`config.mk`:
```
export PLATFORM = ihp-sg13g2
export DESIGN_NAME = cnu_beta_gen
export DESIGN_NICKNAME = d
export VERILOG_FILES = /design/src/rtl/cnu_beta_gen.sv
export SDC_FILE = /design/constraint.sdc
export NUM_CORES = 1
export LEC_CHECK = 0
export ABC_CLOCK_PERIOD_IN_PS = 1900
export BUFFER_PORTS_ARGS = -buffer_cell sg13g2_buf_4
export CORE_MARGIN = 25
export CORE_UTILIZATION = 52
export CTS_BUF_LIST = sg13g2_buf_16
export DETAILED_ROUTE_END_ITERATION = 16
export HOLD_SLACK_MARGIN = 0.08
export PLACE_DENSITY = 0.78
export SYNTH_ARGS = -nofsm -noshare
export SYNTH_HDL_FRONTEND = slang
export SYNTH_SLANG_ARGS = --single-unit
```
`constraint.sdc`:
```
create_clock -name clk -period 1.9 [get_ports clk]
set_clock_uncertainty 0.05 [all_clocks]
set_input_delay 0.38 -clock clk [delete_from_list [all_inputs] [get_ports clk]]
set_output_delay 0.38 -clock clk [all_outputs]
set_load 0.005 [all_outputs]
```
`src/rtl/cnu_beta_gen.sv`:
```
// Check-node output stage: expands one compressed min-sum result (min1/min2/idx/signs)
// into DMAX offset-corrected beta messages, streamed one edge per beat.
module cnu_beta_gen #(
  parameter  int unsigned BITS   = 8,
  parameter  int unsigned DMAX   = 7,
  parameter  int unsigned OFFSET = 1,
  localparam int unsigned IDXW   = $clog2(DMAX)
) (
  input  logic            clk,
  input  logic            rst,
  input  logic            in_valid,
  output logic            in_ready,
  input  logic [BITS-1:0] in_min1,
  input  logic [BITS-1:0] in_min2,
  input  logic [IDXW-1:0] in_idx,
  input  logic [DMAX-1:0] in_sign,
  output logic            out_valid,
  input  logic            out_ready,
  output logic [BITS-1:0] out_beta,
  output logic [IDXW-1:0] out_edge,
  output logic            out_last
);

  localparam int unsigned     MW     = BITS - 1;
  localparam logic [MW-1:0]   OFF    = MW'(OFFSET);
  localparam logic [IDXW-1:0] LAST_E = IDXW'(DMAX - 1);

  typedef enum logic {IDLE, EMIT} state_t;

  state_t          state_q, state_d;
  logic [MW-1:0]   min1_q, min2_q;
  logic [IDXW-1:0] idx_q;
  logic [DMAX-1:0] sign_q;
  logic            par_q;

  logic            load, adv;
  logic [MW-1:0]   min1_src, min2_src;
  logic [IDXW-1:0] idx_src;
  logic [DMAX-1:0] sign_src;
  logic            par_src;
  logic [IDXW-1:0] edge_d;
  logic [BITS-1:0] beta_d;

  // Magnitude MSBs are ignored by definition; keep them visibly consumed.
  logic unused_msb;
  assign unused_msb = in_min1[BITS-1] ^ in_min2[BITS-1];

  // Offset-min-sum beta for edge e of a row.
  function automatic logic [BITS-1:0] beta_calc(
    input logic [MW-1:0]   m1,
    input logic [MW-1:0]   m2,
    input logic [IDXW-1:0] ix,
    input logic [DMAX-1:0] sg,
    input logic            par,
    input logic [IDXW-1:0] e
  );
    logic [MW-1:0] m;
    logic [MW-1:0] mag;
    logic          s;
    m   = (e == ix) ? m2 : m1;
    mag = (m > OFF) ? m - OFF : '0;
    s   = par ^ sg[e];
    beta_calc = s ? -{1'b0, mag} : {1'b0, mag};
  endfunction

  // State register.
  always_ff @(posedge clk) begin
    if (rst) state_q <= IDLE;
    else     state_q <= state_d;
  end

  // Next-state logic.
  always_comb begin
    state_d = state_q;
    case (state_q)
      IDLE:    if (in_valid) state_d = EMIT;
      EMIT:    if (out_ready && out_last && !in_valid) state_d = IDLE;
      default: state_d = IDLE;
    endcase
  end

  // Handshake outputs decoded from state.
  always_comb begin
    out_valid = 1'b0;
    in_ready  = 1'b0;
    case (state_q)
      IDLE: in_ready = 1'b1;
      EMIT: begin
        out_valid = 1'b1;
        in_ready  = out_last & out_ready;
      end
      default: ;
    endcase
  end

  // Next beat: a freshly accepted row starts at edge 0 straight from the inputs.
  always_comb begin
    load     = in_valid & in_ready;
    adv      = out_valid & out_ready & ~out_last;
    min1_src = load ? in_min1[MW-1:0] : min1_q;
    min2_src = load ? in_min2[MW-1:0] : min2_q;
    idx_src  = load ? in_idx : idx_q;
    sign_src = load ? in_sign : sign_q;
    par_src  = load ? ^in_sign : par_q;
    if (load)     edge_d = '0;
    else if (adv) edge_d = out_edge + IDXW'(1);
    else          edge_d = out_edge;
    beta_d = beta_calc(min1_src, min2_src, idx_src, sign_src, par_src, edge_d);
  end

  // Row latch and registered beat outputs; everything holds on a stall.
  always_ff @(posedge clk) begin
    if (rst) begin
      min1_q   <= '0;
      min2_q   <= '0;
      idx_q    <= '0;
      sign_q   <= '0;
      par_q    <= 1'b0;
      out_beta <= '0;
      out_edge <= '0;
      out_last <= 1'b0;
    end else begin
      if (load) begin
        min1_q <= min1_src;
        min2_q <= min2_src;
        idx_q  <= idx_src;
        sign_q <= sign_src;
        par_q  <= par_src;
      end
      if (load || adv) begin
        out_beta <= beta_d;
        out_edge <= edge_d;
        out_last <= (edge_d == LAST_E);
      end
    end
  end

endmodule

```
`ihp-sg13g2_excerpts/config.mk`:
```
# Excerpt of ihp-sg13g2/config.mk
# The design's config.mk overrides what is set with ?=.
export DONT_USE_CELLS += \
sg13g2_lgcp_1 \
sg13g2_sighold \
sg13g2_slgcp_1 \
sg13g2_dfrbp_2
export CORE_MARGIN ?= 17.5
export PLACE_DENSITY ?= 0.65
export MIN_ROUTING_LAYER    ?= Metal2
export MAX_ROUTING_LAYER    ?= Metal5
```
`ihp-sg13g2_excerpts/tech.lef`:
```
# Excerpt of ihp-sg13g2/lef/sg13g2_tech.lef
LAYER Metal2
  TYPE ROUTING ;
  DIRECTION VERTICAL ;
  PITCH 0.48 ;
  WIDTH 0.20 ;
END Metal2
LAYER Metal3
  TYPE ROUTING ;
  DIRECTION HORIZONTAL ;
  PITCH 0.42 ;
  WIDTH 0.20 ;
END Metal3
LAYER Metal4
  TYPE ROUTING ;
  DIRECTION VERTICAL ;
  PITCH 0.48 ;
  WIDTH 0.20 ;
END Metal4
LAYER Metal5
  TYPE ROUTING ;
  DIRECTION HORIZONTAL ;
  PITCH 0.42 ;
  WIDTH 0.20 ;
END Metal5
# Excerpt of ihp-sg13g2/lef/sg13g2_stdcell.lef
SITE CoreSite
  CLASS CORE ;
  SIZE 0.48 BY 3.78 ;
END CoreSite
```
`ihp-sg13g2_excerpts/setRC.tcl`:
```
# Excerpt of ihp-sg13g2/setRC.tcl
# kohm/um and pF/um, for estimates until the routed wires are extracted.
set_layer_rc -layer Metal2 -resistance 2.53519E-03 -capacitance 1.69121E-04
set_layer_rc -layer Metal3 -resistance 1.54329E-03 -capacitance 1.82832E-04
set_layer_rc -layer Metal4 -resistance 6.31424E-04 -capacitance 1.66454E-04
set_layer_rc -layer Metal5 -resistance 6.84051E-04 -capacitance 8.57431E-05
set_wire_rc -signal -resistance 2.07259E-03 -capacitance 1.73072E-04
set_wire_rc -clock -resistance 2.48603E-03 -capacitance 1.44812E-04
```
`ihp-sg13g2_excerpts/cells.lib`:
```
/* Parts of the Liberty data used for synthesis and timing (excerpt, values as in the source). It
   holds, for a selection of cell families, the type with the most total area after synthesis of the
   first run. Some cells of the worst setup path after layout of the first run are included. Delay
   tables are given for some arcs of that path. Everything else is left out. */
/* ihp-sg13g2/lib/sg13g2_stdcell_typ_1p20V_25C.lib */
library (sg13g2_stdcell_typ_1p20V_25C) {
  delay_model : table_lookup;
  capacitive_load_unit (1,pf);
  leakage_power_unit : "1pW";
  time_unit : "1ns";
  voltage_unit : "1V";
  nom_temperature : 25;
  nom_voltage : 1.2;
  operating_conditions (sg13g2_stdcell_typ_1p20V_25C) {
    process : 1;
    temperature : 25;
    voltage : 1.2;
  }
  lu_table_template (TIMING_DELAY_7x7ds1) {
    variable_1 : input_net_transition;
    variable_2 : total_output_net_capacitance;
  }
  cell (sg13g2_a21oi_2) {
    area : 14.5152;
    pin (Y) {
      direction : "output";
      function : "!((A1*A2)+B1)";
      max_capacitance : 0.6;
      timing () {
        related_pin : "A2";
        timing_sense : negative_unate;
        timing_type : combinational;
        cell_fall (TIMING_DELAY_7x7ds1) {
          index_1 ("0.0186, 0.0966, 0.174, 0.3294, 0.6408, 1.263, 2.5074");
          index_2 ("0.001, 0.0468, 0.078, 0.1296, 0.216, 0.36, 0.6");
          values ( \
            "0.0407251, 0.137925, 0.202065, 0.307787, 0.48467, 0.778815, 1.269", \
            "0.0687005, 0.175312, 0.239961, 0.345859, 0.522582, 0.817359, 1.30722", \
            "0.0866366, 0.20758, 0.274904, 0.381935, 0.558917, 0.853367, 1.34405", \
            "0.11129, 0.26087, 0.336004, 0.449969, 0.630277, 0.925324, 1.41572", \
            "0.144108, 0.344108, 0.436008, 0.566609, 0.763178, 1.06845, 1.56157", \
            "0.187736, 0.467709, 0.587161, 0.751876, 0.984449, 1.32542, 1.84446", \
            "0.247789, 0.635837, 0.80511, 1.02643, 1.32488, 1.7403, 2.3329" \
          );
        }
      }
    }
    pin (A1) {
      direction : "input";
      capacitance : 0.00581304;
      rise_capacitance : 0.00575811;
      fall_capacitance : 0.00586796;
    }
    pin (A2) {
      direction : "input";
      capacitance : 0.00608028;
      rise_capacitance : 0.00617136;
      fall_capacitance : 0.0059892;
    }
    pin (B1) {
      direction : "input";
      capacitance : 0.00564011;
      rise_capacitance : 0.00578165;
      fall_capacitance : 0.00549856;
    }
  }
  cell (sg13g2_dfrbpq_1) {
    area : 48.9888;
    cell_leakage_power : 510.516;
    pin (Q) {
      direction : "output";
      function : "IQ";
      max_capacitance : 0.3;
    }
    pin (CLK) {
      direction : "input";
      capacitance : 0.00276968;
      rise_capacitance : 0.00296935;
      fall_capacitance : 0.00253673;
    }
    pin (D) {
      direction : "input";
      capacitance : 0.00141962;
      rise_capacitance : 0.00140953;
      fall_capacitance : 0.00142972;
    }
    pin (RESET_B) {
      direction : "input";
      capacitance : 0.00508666;
      rise_capacitance : 0.00509659;
      fall_capacitance : 0.00507838;
    }
    ff (IQ,IQN) {
      clear : "RESET_B'";
      clocked_on : "CLK";
      next_state : "D";
    }
  }
  cell (sg13g2_mux2_1) {
    area : 18.144;
    cell_leakage_power : 246.339;
    pin (X) {
      direction : "output";
      function : "(!S*A0)+(S*A1)";
      max_capacitance : 0.3;
    }
    pin (A0) {
      direction : "input";
      capacitance : 0.00278055;
      rise_capacitance : 0.00282301;
      fall_capacitance : 0.00273808;
    }
    pin (A1) {
      direction : "input";
      capacitance : 0.00288461;
      rise_capacitance : 0.0029269;
      fall_capacitance : 0.00284232;
    }
    pin (S) {
      direction : "input";
      capacitance : 0.00505031;
      rise_capacitance : 0.00509659;
      fall_capacitance : 0.00500403;
    }
  }
  cell (sg13g2_nand2_1) {
    area : 7.2576;
    cell_leakage_power : 81.2456;
    pin (Y) {
      direction : "output";
      function : "!(A*B)";
      max_capacitance : 0.3;
    }
    pin (A) {
      direction : "input";
      capacitance : 0.00288593;
      rise_capacitance : 0.00292764;
      fall_capacitance : 0.00284422;
    }
    pin (B) {
      direction : "input";
      capacitance : 0.00297812;
      rise_capacitance : 0.00309603;
      fall_capacitance : 0.0028602;
    }
  }
  cell (sg13g2_or3_1) {
    area : 12.7008;
    pin (X) {
      direction : "output";
      function : "(A+B+C)";
      max_capacitance : 0.3;
      timing () {
        related_pin : "B";
        timing_sense : positive_unate;
        timing_type : combinational;
        cell_fall (TIMING_DELAY_7x7ds1) {
          index_1 ("0.0186, 0.0966, 0.174, 0.3294, 0.6408, 1.263, 2.5074");
          index_2 ("0.001, 0.0234, 0.039, 0.0648, 0.108, 0.18, 0.3");
          values ( \
            "0.128107, 0.203094, 0.240933, 0.300179, 0.396809, 0.556906, 0.823261", \
            "0.156272, 0.231527, 0.269774, 0.328907, 0.425563, 0.585704, 0.852069", \
            "0.177169, 0.254006, 0.292505, 0.351961, 0.448708, 0.608977, 0.87564", \
            "0.209146, 0.28931, 0.328312, 0.388304, 0.485781, 0.645965, 0.91237", \
            "0.253286, 0.340232, 0.380473, 0.440705, 0.538595, 0.699444, 0.966367", \
            "0.31122, 0.411361, 0.453286, 0.516435, 0.613602, 0.774322, 1.04102", \
            "0.38955, 0.50993, 0.557556, 0.623937, 0.725409, 0.886033, 1.15326" \
          );
        }
      }
    }
    pin (A) {
      direction : "input";
      capacitance : 0.00259423;
      rise_capacitance : 0.00260481;
      fall_capacitance : 0.00258366;
    }
    pin (B) {
      direction : "input";
      capacitance : 0.00252763;
      rise_capacitance : 0.00256438;
      fall_capacitance : 0.00249088;
    }
    pin (C) {
      direction : "input";
      capacitance : 0.00240308;
      rise_capacitance : 0.00249939;
      fall_capacitance : 0.00230678;
    }
  }
}
```
* After elaboration in Yosys (flattened, before gate mapping) *
Index checks and enable logic that the tools add are counted.

cells by class
  $add $sub $neg = 3
  magnitude comparators = 2
  eq/ne operators = 2
  multiplexer cells = 17
  bitwise operators = 7
  reduce and logical (&&, ||, !) cells = 5

operators with widths
  kind                 number
  $mux 7               5
  $mux 3               3
  $mux 8               1
  $neg 7->8            1
  $gt 7x1->1 const B   1
  $reduce_xor 7->1     1
  $sub 7x1->7 const B  1
  $mux 1               5
  $and 1x1->1          4
  $lt 3x4->1 const B   1
  $pmux 1 s2           2
  $add 3x1->3 const B  1
  $bmux 1 s3           1
  $eq 3x3->1           1
  $eq 3x3->1 const B   1
  $logic_and 1x1->1    2
  $not 1->1            2
  $logic_not 1->1      1
  $logic_or 1x1->1     1
  $xor 1x1->1          1

word-level totals
  flip-flop bits (word level) = 38
  input port bits = 30
  output and inout port bits = 14

* Logic depth before layout (Yosys ltp) *
Gate-level depths: netlist of the first run.

  word-level depth = 11
  gate-level depth with buffers = 14
  gate-level depth less buffers = 10

* Worst setup path before layout of the first run *
No wires, ideal clock.

  kind = input -> register
  start = input port out_ready
  end = register out_beta[2]
  data arrival time = 1781 ps
  required time = 1719 ps
  setup slack = -63 ps
  cell stages on the path = 12
  buffers on the path = 2
  path through = buf_8 -> nand2_2 -> a21oi_2 -> mux2_1 -> mux2_1 -> a221oi_1 -> or3_1 -> and2_1 -> buf_4 -> mux2_1 -> mux2_1 -> o21ai_1

on the way
  word-level cells in the longest chain between the ends = 10
  elaborated cells on any way between the ends = 23
  classes of those cells = 2 x add/sub; 1 x order compare; 1 x eq/ne; 13 x mux; 5 x bitwise; 1 x reduce/logical

RTL lines
  item                                       RTL line  RTL
  from (decl)                                18        input logic out_ready,
  $and 1x1->1, on equally long branches      90, 99
  $pmux 1 s2 or $and 1x1->1 (tied branches)  86, 99
  $and 1x1->1 or $mux 3 (tied branches)      98, 106
  $mux 3, on equally long branches           105, 102
  $eq 3x3->1                                 60        m = (e == ix) ? m2 : m1;
  $mux 7                                     60
  $sub 7x1->7 or $gt 7x1->1 (tied branches)  61        mag = (m > OFF) ? m - OFF : '0;
  $mux 7                                     61
  $neg 7->8                                  63        beta_calc = s ? -{1'b0, mag} : {1'b0, mag};
  $mux 8                                     63
  to (signal assigned)                       131       out_beta <= beta_d;
  to (decl)                                  19        output logic [BITS-1:0] out_beta,

Parallel ways exist; a longest one is shown, timed or not. The select of a mux whose other input is x is not followed.
A chain may end at the register's enable or synchronous reset.

* Worst setup path in the final report of the first run *
  start = register state_q
  end = register out_beta[6]

on the way
  word-level cells in the longest chain between the ends = 11
  elaborated cells on any way between the ends = 24
  classes of those cells = 2 x add/sub; 1 x order compare; 1 x eq/ne; 14 x mux; 5 x bitwise; 1 x reduce/logical

RTL lines
  item                                       RTL line  RTL
  from (decl)                                30        state_t state_q, state_d;
  from (signal assigned)                     69        else state_q <= state_d;
  $mux 1                                     86        case (state_q)
  $and 1x1->1 (2 in a row)                   99        adv = out_valid & out_ready & ~out_last;
  $mux 3                                     106       else if (adv) edge_d = out_edge + IDXW'(1);
  $mux 3                                     105       if (load) edge_d = '0;
  $eq 3x3->1                                 60
  $mux 7                                     60
  $sub 7x1->7 or $gt 7x1->1 (tied branches)  61
  $mux 7                                     61
  $neg 7->8                                  63
  $mux 8                                     63

Parallel ways exist; a longest one is shown, timed or not. The select of a mux whose other input is x is not followed.

* Cells and area after synthesis of the first run, for the excerpt's cell types *
cells by type
  library cell      number  total area (µm²)
  dfrbpq_1          38      1861.6
  mux2_1            22      399.2
  nand2_1           47      341.1
  or3_1             5       63.5
  a21oi_2           2       29.0
  other types (32)  197     2001.2
  all cells         311     4695.6

* Cell delays on the worst setup path of the routed design of the first run *
Extracted parasitics: loads include the wires, and delays are computed at the effective capacitance, not at the whole load.

launch
  kind = register -> register
  launch clock arrival = 0.1583 ns

arcs
  library cell  pins      edges         wire delay to the input (ns)  input slew (ns)  fanout  load capacitance (pF)  cell delay (ns)
  dfrbpq_2      CLK -> Q  rise -> rise  0.0000                        0.0226           5       0.0248                 0.2064
  nor2b_2       B_N -> Y  rise -> rise  0.0005                        0.0620           5       0.0187                 0.1519
  buf_2         A -> X    rise -> rise  0.0002                        0.0951           1       0.0113                 0.1087
  a21oi_2       A2 -> Y   rise -> fall  0.0002                        0.0365           3       0.0100                 0.0668
  or3_1         B -> X    fall -> fall  0.0000                        0.0519           1       0.0034                 0.1480
  a221oi_1      B2 -> Y   fall -> rise  0.0000                        0.0350           1       0.0059                 0.1569
  o21ai_1       A2 -> Y   rise -> fall  0.0001                        0.1396           1       0.0142                 0.1372
  buf_8         A -> X    fall -> fall  0.0003                        0.1029           8       0.0577                 0.1219
  buf_2         A -> X    fall -> fall  0.0012                        0.0383           2       0.0116                 0.0845
  mux2_1        S -> X    fall -> rise  0.0000                        0.0306           2       0.0118                 0.1539
  buf_2         A -> X    rise -> rise  0.0001                        0.0635           2       0.0114                 0.0936
  nand2_2       B -> Y    rise -> fall  0.0001                        0.0355           1       0.0063                 0.0506
  a221oi_1      B2 -> Y   fall -> rise  0.0001                        0.0366           1       0.0057                 0.1556
  a21oi_1       A1 -> Y   rise -> fall  0.0000                        0.1373           1       0.0027                 0.0872

at the end point
  data arrival time = 1.8847 ns
  required time = 1.8814 ns
  setup slack = -0.0033 ns

==> flow_metrics.tcl, run 1 <==
set metrics [dict create \
    grt_pass1_vias 2677 \
    die_area_mm2 0.0210 \
    hold_viol_final 0 \
    reg2regPathDepth 13 \
    global_route.overflow_total 0 \
    r2r_setup_slack_ns -0.003 \
    synthMuxAreaShare 0.109 \
    yosys_warnings 1 \
    seq_area_frac_synth 0.396 \
    rsz0062_at_grt "true" \
    max_clock_freq_mhz 525 \
    fp.dieH_um 145 \
    route.detailed.drc 0 \
    cts.sinks 38 \
    leakagePower_nw 172 \
    synth_comb_area_leader "simple AND/OR/NAND/NOR gates" \
    rows 24 \
    critPathArrivalTime_ns 1.88 \
    cp_cell_sequence "nor2b_2 -> buf_2 -> a21oi_2 -> or3_1 -> a221oi_1 -> o21ai_1 -> buf_8 -> buf_2 -> mux2_1 -> buf_2 -> nand2_2 -> a221oi_1 -> a21oi_1" \
    synth-compound-area-share 0.131 \
    failed_checks "negative setup slack" \
    syn_area_mm2 0.00470 \
    grt_pass1_wl_mm 16.3 \
    total_power_mw 2.68 \
    n_tap_cell 0 \
    status "finished with violations" \
    startpoint_type "flop" \
    drt_iter0_markers 247 \
    required_ns 1.88 \
    tightestPinTransition_ns 0.178 \
    initial_core_util 0.547 \
    crit_path_frequent_cell "buf_2" \
    netlist_instances 311 \
    routed_via_density 5.49 \
    cts_buffers 9 \
    clk_pin_slew_ns 0.02 \
    die_x_um 145 \
    io_buffer_count 41 \
    fin_setup_tns_ns -0.00328 \
    dr.pass1.iters 4 \
    path_class "flop to flop" \
    postRouteAntennaNets 0 \
    place_congestion 0.481 \
    max_stage_delay_ns 0.21 \
    crit_path_top_delay_cell "dfrbpq_2" \
    final_nets 503 \
    drive_gt1_frac 0.192 \
    fin_crit_sh 1.00 \
    ys.flop_type "dfrbpq_1" \
    antenna_found_initial 0 \
    slew_headroom 0.929 \
    ir_worst_vdd_mv 4.50 \
    rr_endpoint "out_beta[6]" \
    drt_wl_total_mm 10.1 \
    worstSetupEndpointType "flop" \
    ys_ff_latch 38 \
    clk_path_buf_depth 2 \
    slew_viol_final 0 \
    worstPathMaxFanout 8 \
    core_mm2 0.00858 \
    p_per_area_mw_per_mm2 405 \
    cp-endpoint "out_beta[6]" \
    fin_ws_ns -0.00328 \
    min_path_type "flop to flop" \
    cap_viol_max_count 0 \
    r2r_start "state_q" \
    grt_max_degree 9 \
    area_delta_synth_final_pct 40.8 \
    cts_tree "built" \
    avgSynthCellArea_um2 15.1 \
    clock_tree.root_cell "buf_16" \
    drv_fanout 0 \
    crit_start "state_q" \
    cts_hold_buf 0 \
    dp_hpwl_mm 7.95 \
    diodes 0 \
    clk_latency_ns 0.16 \
    synth_xor_area_frac 0.0309 \
    ios 44 \
    yosys.area_share.simple 0.279 \
    grt.total_usage 0.0664 \
    num_vias 2595 \
    period_needed_ns 1.90 \
    setup_viol 1 \
    synth_cell_type_count 37 \
    wl_per_cell_um 21.3 \
    htreeDepth 3 \
]
[Yosys cell counts, types with 3 or more instances]
library cell,instances,area (um2)
a21o_1,3,38.1
or3_1,5,63.5
or2_1,8,72.6
nor2_1,23,167
nand3_1,4,36.3
a21oi_1,33,299
xnor2_1,8,116
nand2_1,47,341
nand2b_1,6,54.4
a221oi_1,5,72.6
o21ai_1,17,154
buf_4,4,58.1
mux2_1,22,399
mux4_1,3,114
buf_1,9,65.3
dfrbpq_1,38,1860
nand3b_1,4,50.8
nor3_1,16,145
or4_1,4,58.1
inv_1,12,65.3
and2_1,9,81.6
nor2b_1,9,81.6
[final cells by class]
type / instances / area (um2)
clock inverters: 2 / 10.9
inverters: 12 / 68.9
fillers: 376 / 1970
clock buffers: 9 / 408
repair buffers: 130 / 1340
flip-flops and latches: 38 / 1870
tie cells: 38 / 276
multi-input cells: 244 / 2640
[layout by cell type, fill, tap and decap left out, types with 9 or more instances in the layout]
| cell | count |
|---|---|
| a21oi_1 | 32 |
| buf_1 | 75 |
| buf_16 | 10 |
| buf_2 | 10 |
| buf_4 | 42 |
| dfrbpq_1 | 34 |
| inv_1 | 12 |
| mux2_1 | 20 |
| nand2_1 | 45 |
| nor2_1 | 21 |
| nor2b_1 | 9 |
| nor3_1 | 11 |
| o21ai_1 | 17 |
| tiehi | 38 |
[cells by family after synthesis]
group | count (synthesis)
AND/OR/NAND/NOR | 147
AO/OA/AOI/OAI | 62
flip-flops | 38
buffers and inverters | 28
multiplexers | 25
XOR/XNOR | 10
other | 1
[sequential cells by signal (all words and copies together) (netlist names)]
register,cells
out_beta,8
min1_q,7
min2_q,7
sign_q,7
idx_q,3
out_edge,3
out_last,1
par_q,1
state_q,1
[routing by layer]
metal,wire length [um],track usage,vias to the layer above,share of wire
Metal2,5380,0.170,1123,0.53
Metal1,-,-,1396,-
Metal3,4190,0.102,74,0.42
Metal4,493,0.00171,2,0.049
Metal5,12,0,-,0.0012
[per-stage QoR]
stage | util | cells | hold WS, ns | cell area, um2 | worst slack (ns)
3_5_place_dp | 0.694 | 447 | 0.249 | 5950 | -0.175
5_1_grt | 0.771 | 473 | 0.269 | 6610 | -0.133
6_report | 0.771 | 473 | 0.250 | 6610 | -0.00328
2_1_floorplan | - | 348 | 0.226 | 5000 | -0.0368
4_1_cts | 0.749 | 461 | 0.255 | 6420 | -0.00383
3_3_place_gp | 0.694 | 447 | 0.238 | 5950 | -0.139
[critical path, delay by kind of cell, from the launching register on]
kind / cells / cell delay [ns]
DFF: 1 / 0.21
AOI/OAI and AO/OA: 5 / 0.62
and+or+nand+nor: 3 / 0.35
muxes: 1 / 0.15
buffers and inverters: 4 / 0.40
[power breakdown]
| part | total [mW] | internal, mW | switching, mW |
|---|---|---|---|
| clock network | 0.953 | 0.690 | 0.264 |
| logic | 0.538 | 0.292 | 0.246 |
| registers | 1.19 | 1.16 | 0.0250 |
| total | 2.68 | 2.15 | 0.535 |
[repair_timing]
action	4_1_cts	5_1_grt
resized for setup	5	23
pin swaps	5	21
endpoints found under the setup margin	3	8
hold endpoints to repair	0	0
setup buffers	3	13
[worst min-delay path by stage]
stage          depth (start not counted)   startpoint           to
6_report                               2  out_beta[2]  out_beta[2]
5_1_grt                                2  out_beta[2]  out_beta[2]
4_1_cts                                2  out_beta[2]  out_beta[2]
3_5_place_dp                           2  out_beta[2]  out_beta[2]
3_3_place_gp                           2  out_beta[2]  out_beta[2]
2_1_floorplan                          2    sign_q[5]    sign_q[5]
Power figures use the tool's default switching activity.
==> run 2: changes to the inputs <==
--- a/config.mk
+++ b/config.mk
@@ -7,12 +7,12 @@
 export LEC_CHECK = 0
 export ABC_CLOCK_PERIOD_IN_PS = 1900
 export BUFFER_PORTS_ARGS = -buffer_cell sg13g2_buf_4
-export CORE_MARGIN = 25
-export CORE_UTILIZATION = 52
-export CTS_BUF_LIST = sg13g2_buf_16
+export CORE_UTILIZATION = 53
+export CTS_BUF_LIST = sg13g2_buf_4
 export DETAILED_ROUTE_END_ITERATION = 16
 export HOLD_SLACK_MARGIN = 0.08
-export PLACE_DENSITY = 0.78
+export PLACE_DENSITY = 0.79
+export REMOVE_ABC_BUFFERS = 1
 export SYNTH_ARGS = -nofsm -noshare
 export SYNTH_HDL_FRONTEND = slang
 export SYNTH_SLANG_ARGS = --single-unit
==> run 2 against run 1 <==
  * The flow still finishes with violations (negative setup slack)
  * Flip-flop and latch count stayed put
  * Die area is 21% lower
  * Via count is 3.1% higher
  * Largest power group unchanged
==> flow_metrics.tcl, run 2 (same netlist as run 1, synthesis figures left out) <==
set metrics [dict create \
    r2r_start "state_q" \
    reg2regPathDepth 13 \
    area_delta_synth_final_pct 36.4 \
    drt_iter0_markers 120 \
    cts.sinks 38 \
    cp_cell_sequence "nor2b_2 -> a21oi_2 -> buf_1 -> o21ai_1 -> a221oi_1 -> o21ai_1 -> buf_2 -> buf_8 -> mux4_1 -> nor2_1 -> mux2_1 -> mux2_1 -> o21ai_1" \
    multi_input_area_mm2 0.00265 \
    startpoint_type "flop" \
    dp_hpwl_mm 7.59 \
    final_nets 511 \
    setup_viol 4 \
    num_vias 2675 \
    rr_endpoint "out_beta[2]" \
    antenna_found_initial 0 \
    grt.total_usage 0.0822 \
    slew_viol_final 0 \
    fin_ws_ns -0.0399 \
    place_congestion 0.490 \
    required_ns 1.94 \
    seqCellArea_mm2 0.00187 \
    max_stage_delay_ns 0.26 \
    pre_cts_ws_ns -0.248 \
    dr.pass1.iters 4 \
    leakagePower_nw 171 \
    n_tap_cell 0 \
    cap_viol_max_count 0 \
    diodes 0 \
    drive_gt1_frac 0.198 \
    slew_headroom 0.924 \
    layout_common_cells "buf_1 (80), buf_4 (50), nand2_1 (45)" \
    rsz0062_at_grt "true" \
    max_clock_freq_mhz 515 \
    drt_wl_total_mm 10.0 \
    ios 44 \
    status "finished with violations" \
    whs_endpoint "sign_q[2]" \
    final_cells 481 \
    crit_path_top_delay_cell "mux4_1" \
    worstPathMaxFanout 7 \
    clk_pin_slew_ns 0.05 \
    largest_reg_flops 8 \
    postRouteAntennaNets 0 \
    tightestPinTransition_ns 0.190 \
    routed_via_density 5.56 \
    die_area_mm2 0.0167 \
    hold_viol_final 0 \
    worstSetupEndpointType "flop" \
    hp-start "sign_q[2]" \
    clk_path_buf_depth 2 \
    grt_pass1_vias 2647 \
    cts_buffers 9 \
    grt_max_degree 9 \
    p_per_area_mw_per_mm2 327 \
    grt_pass1_wl_mm 15.3 \
    fin_crit_sh 1.02 \
    io_buffer_count 41 \
    p_switching_mw 0.462 \
    route.detailed.drc 0 \
    r2r_setup_slack_ns -0.04 \
    path_class "flop to flop" \
    die_x_um 129 \
    wl_per_cell_um 20.8 \
    fp.dieH_um 129 \
    clock_tree.root_cell "buf_4" \
    failed_checks "negative setup slack" \
    p_sw_frac 0.221 \
    period_needed_ns 1.94 \
    crit_path_frequent_cell "o21ai_1" \
    final_common_cell "buf_1" \
    min_path_type "flop to flop" \
    global_route.overflow_total 0 \
    ir_worst_vdd_mv 3.04 \
    fin_area_mm2 0.00640 \
    clock_power_share 0.175 \
    fillers 397 \
    critPathArrivalTime_ns 1.98 \
    htreeDepth 3 \
    dp.cells 445 \
    postPlaceCellArea_mm2 0.00596 \
    hold_path_depth 2 \
    fin_util 0.754 \
    pwr-share-comb 0.260 \
    rows 24 \
    core_mm2 0.00849 \
    internal_power_mw 1.63 \
    cts_tree "built" \
    clk_latency_ns 0.23 \
    drv_fanout 0 \
    top_register "out_beta" \
    initial_core_util 0.553 \
    sequentialPowerShare 0.565 \
]
==> run 2: critical path, delay by kind of cell, from the launching register on <==
family                 cells  cell delay, ns
muxes                      3            0.53
AOI/OAI and AO/OA          5            0.45
buffers and inverters      3            0.30
and+or+nand+nor            2            0.28
DFF                        1            0.20
==> run 2: what timing repair did <==
action | CTS | global route
setup endpoints to repair | 6 | 8
resized for setup | 12 | 17
pin swaps | 9 | 25
hold buffers | 0 | 0
setup buffers | 9 | 17
==> run 2: layout make-up <==
class                   count  area share
multi-input cells         244       0.413
inverters                  12      0.0105
flip-flops and latches     38       0.292
repair buffers            138       0.219
clock inverters             2     0.00170
clock buffers               9      0.0204
tie cells                  38      0.0431
==> run 2: worst max-delay path by stage <==
stage	to	cells past startpoint	from
3_5_place_dp	out_beta[3]	13	out_ready
4_1_cts	out_beta[2]	11	state_q
6_report	out_beta[2]	13	state_q
3_3_place_gp	out_beta[3]	13	out_ready
5_1_grt	out_beta[6]	15	state_q
2_1_floorplan	out_beta[2]	10	out_ready
==> run 2: per-stage QoR <==
stage	power [mW]	hold slack [ns]	TNS, ns
after detailed placement	1.69	0.238	-1.67
after floorplan	1.48	0.219	-3.40
after CTS	2.07	0.250	0
after global placement	1.67	0.234	-1.17
final	2.09	0.250	-0.0889
after global routing	2.19	0.240	-0.897
==> run 2: power groups by stage <==
stage | registers (mW) | logic [mW] | clock network (mW)
after floorplan | 1.19 | 0.295 | 0
after global placement | 1.19 | 0.483 | 0
after detailed placement | 1.19 | 0.496 | 0
after CTS | 1.18 | 0.512 | 0.377
after global routing | 1.19 | 0.593 | 0.412
final | 1.18 | 0.544 | 0.366
==> run 2: metal layers <==
layer | routed length, um | GRT usage | up-vias
Metal1 | - | - | 1410
Metal2 | 5330 | 0.211 | 1172
Metal3 | 4100 | 0.128 | 93
Metal4 | 586 | 0 | 0
Metal5 | 0 | 0 | -
==> run 3: changes to the inputs <==
--- a/config.mk
+++ b/config.mk
@@ -10,9 +10,11 @@
 export CORE_UTILIZATION = 53
 export CTS_BUF_LIST = sg13g2_buf_4
 export DETAILED_ROUTE_END_ITERATION = 16
+export GPL_TIMING_DRIVEN = 0
 export HOLD_SLACK_MARGIN = 0.08
 export PLACE_DENSITY = 0.79
 export REMOVE_ABC_BUFFERS = 1
+export SKIP_CTS_REPAIR_TIMING = 1
 export SYNTH_ARGS = -nofsm -noshare
 export SYNTH_HDL_FRONTEND = slang
 export SYNTH_SLANG_ARGS = --single-unit
==> run 3 against run 2 <==
  * The run still ends with negative setup slack unresolved
  * Die area unchanged
  * Non-clock buffer count shrank 38
  * First-iteration DRC count increased by 28%
  * Routed wire length rose by 0.28%
  * Final cell count is 7.9% lower
  * Largest cell class unchanged
==> flow_metrics.tcl, run 3 (same netlist as run 1, synthesis figures left out) <==
set metrics [dict create \
    pre_cts_ws_ns -0.721 \
    cp_cell_sequence "buf_8 -> nor2b_2 -> buf_1 -> a21oi_1 -> o21ai_1 -> a221oi_1 -> o21ai_1 -> buf_4 -> buf_16 -> mux4_1 -> nor2_1 -> mux2_1 -> mux2_1 -> o21ai_1" \
    ios 44 \
    critPathArrivalTime_ns 2.12 \
    final_nets 473 \
    die_x_um 129 \
    place_congestion 0.489 \
    clk_path_buf_depth 2 \
    hold_path_depth 2 \
    crit_path_top_delay_cell "mux4_1" \
    clock_tree.root_cell "buf_4" \
    fin_setup_tns_ns -0.727 \
    max_stage_delay_ns 0.25 \
    grt_pass1_wl_mm 15.1 \
    status "finished with violations" \
    fillers 401 \
    dp_hpwl_mm 7.39 \
    path_buf_inv 4 \
    wl_metal2_mm 5.41 \
    drt_iter0_markers 154 \
    p_switching_mw 0.455 \
    hold_viol_final 0 \
    tightestPinTransition_ns 0.224 \
    route.detailed.drc 0 \
    die_area_mm2 0.0167 \
    path_delay_family "multiplexers" \
    fin_crit_sh 1.09 \
    num_vias 2609 \
    seqCellArea_mm2 0.00187 \
    grt_pass1_vias 2478 \
    area_delta_synth_final_pct 31.3 \
    whs_endpoint "sign_q[5]" \
    io_buffer_count 41 \
    hp-start "sign_q[5]" \
    min_path_type "flop to flop" \
    rsz0062_at_grt "true" \
    top_register "out_beta" \
    ir_worst_vdd_mv 4.83 \
    clk_latency_ns 0.23 \
    rows 24 \
    period_needed_ns 2.07 \
    drt_wl_total_mm 10.0 \
    antenna_found_initial 0 \
    clk_pin_slew_ns 0.04 \
    n_tap_cell 0 \
    internal_power_mw 1.61 \
    leakagePower_nw 187 \
    path_class "flop to flop" \
    setup_viol 8 \
    global_route.overflow_total 0 \
    multi_input_area_mm2 0.00263 \
    cts_tree "built" \
    routed_via_density 5.89 \
    worstPathMaxFanout 7 \
    p_sw_frac 0.220 \
    wl_per_cell_um 22.7 \
    clock_power_share 0.177 \
    cap_viol_max_count 0 \
    grt.total_usage 0.0833 \
    largest_reg_flops 8 \
    htreeDepth 3 \
    rr_endpoint "out_beta[2]" \
    metal4_length_um 476 \
    cts_buffers 9 \
    sequentialPowerShare 0.571 \
    final_common_cell "buf_4" \
    fp.dieH_um 129 \
    crit_path_frequent_cell "o21ai_1" \
    total_power_mw 2.07 \
    p_per_area_mw_per_mm2 336 \
    layout_common_cells "buf_4 (55), nand2_1 (46), buf_1 (40)" \
    pwr-share-comb 0.252 \
    diodes 0 \
    postRouteAntennaNets 0 \
    slew_headroom 0.911 \
    path_depth 14 \
    fin_util 0.726 \
    dr.pass1.iters 4 \
    metal3_length_mm 4.13 \
    drv_fanout 0 \
    initial_core_util 0.553 \
    slew_viol_final 0 \
    fin_ws_ns -0.166 \
    grt_max_degree 9 \
    startpoint_type "flop" \
    cts.sinks 38 \
    worstSetupEndpointType "flop" \
    drive_gt1_frac 0.208 \
    r2r_start "state_q" \
    reg2regPathDepth 14 \
    max_clock_freq_mhz 484 \
    failed_checks "negative setup slack" \
    r2r_setup_slack_ns -0.17 \
    core_mm2 0.00849 \
    required_ns 1.95 \
]
run 3: final cells by class:
type                       count  area share
clock inverter                 2     0.00177
clock buffer                   9      0.0212
timing repair buffer         100       0.191
multi-input combinational    244       0.427
sequential                    38       0.303
inverter                      12      0.0109
tie                           38      0.0447
run 3: power by group through the flow:
stage	clock network [mW]	logic (mW)	registers (mW)
after detailed placement	0	0.445	1.19
final	0.367	0.522	1.18
after floorplan	0	0.295	1.19
after CTS	0.379	0.448	1.18
after global routing	0.411	0.567	1.19
after global placement	0	0.425	1.19
run 3: worst max-delay path by stage:
stage / startpoint / to
6_report: state_q / out_beta[2]
2_1_floorplan: out_ready / out_beta[2]
3_3_place_gp: out_ready / out_beta[2]
3_5_place_dp: out_ready / out_beta[3]
5_1_grt: state_q / out_beta[2]
4_1_cts: state_q / out_beta[3]
run 3: layer usage:
layer,part of all wire,vias up,GRT usage
Metal4,0.047,2,0
Metal1,-,1335,-
Metal2,0.54,1182,0.221
Metal3,0.41,90,0.124
Metal5,0.0021,-,0
run 3: metrics by stage:
| stage | instance area (um2) | std cells | hold slack (ns) |
|---|---|---|---|
| after floorplan | 4780 | 332 | 0.219 |
| after global placement | 5380 | 373 | 0.238 |
| after detailed placement | 5550 | 397 | 0.243 |
| after CTS | 5700 | 408 | 0.255 |
| after global routing | 6170 | 443 | 0.255 |
| final | 6170 | 443 | 0.254 |
run 3: worst register-to-register path, stage by stage (launching register included):
cell and delay (ns):
dfrbpq_2 0.20, buf_8 0.08, nor2b_2 0.16, buf_1 0.10, a21oi_1 0.07, o21ai_1 0.11
a221oi_1 0.10, o21ai_1 0.18, buf_4 0.17, buf_16 0.08, mux4_1 0.26, nor2_1 0.08
mux2_1 0.11, mux2_1 0.16, o21ai_1 0.04
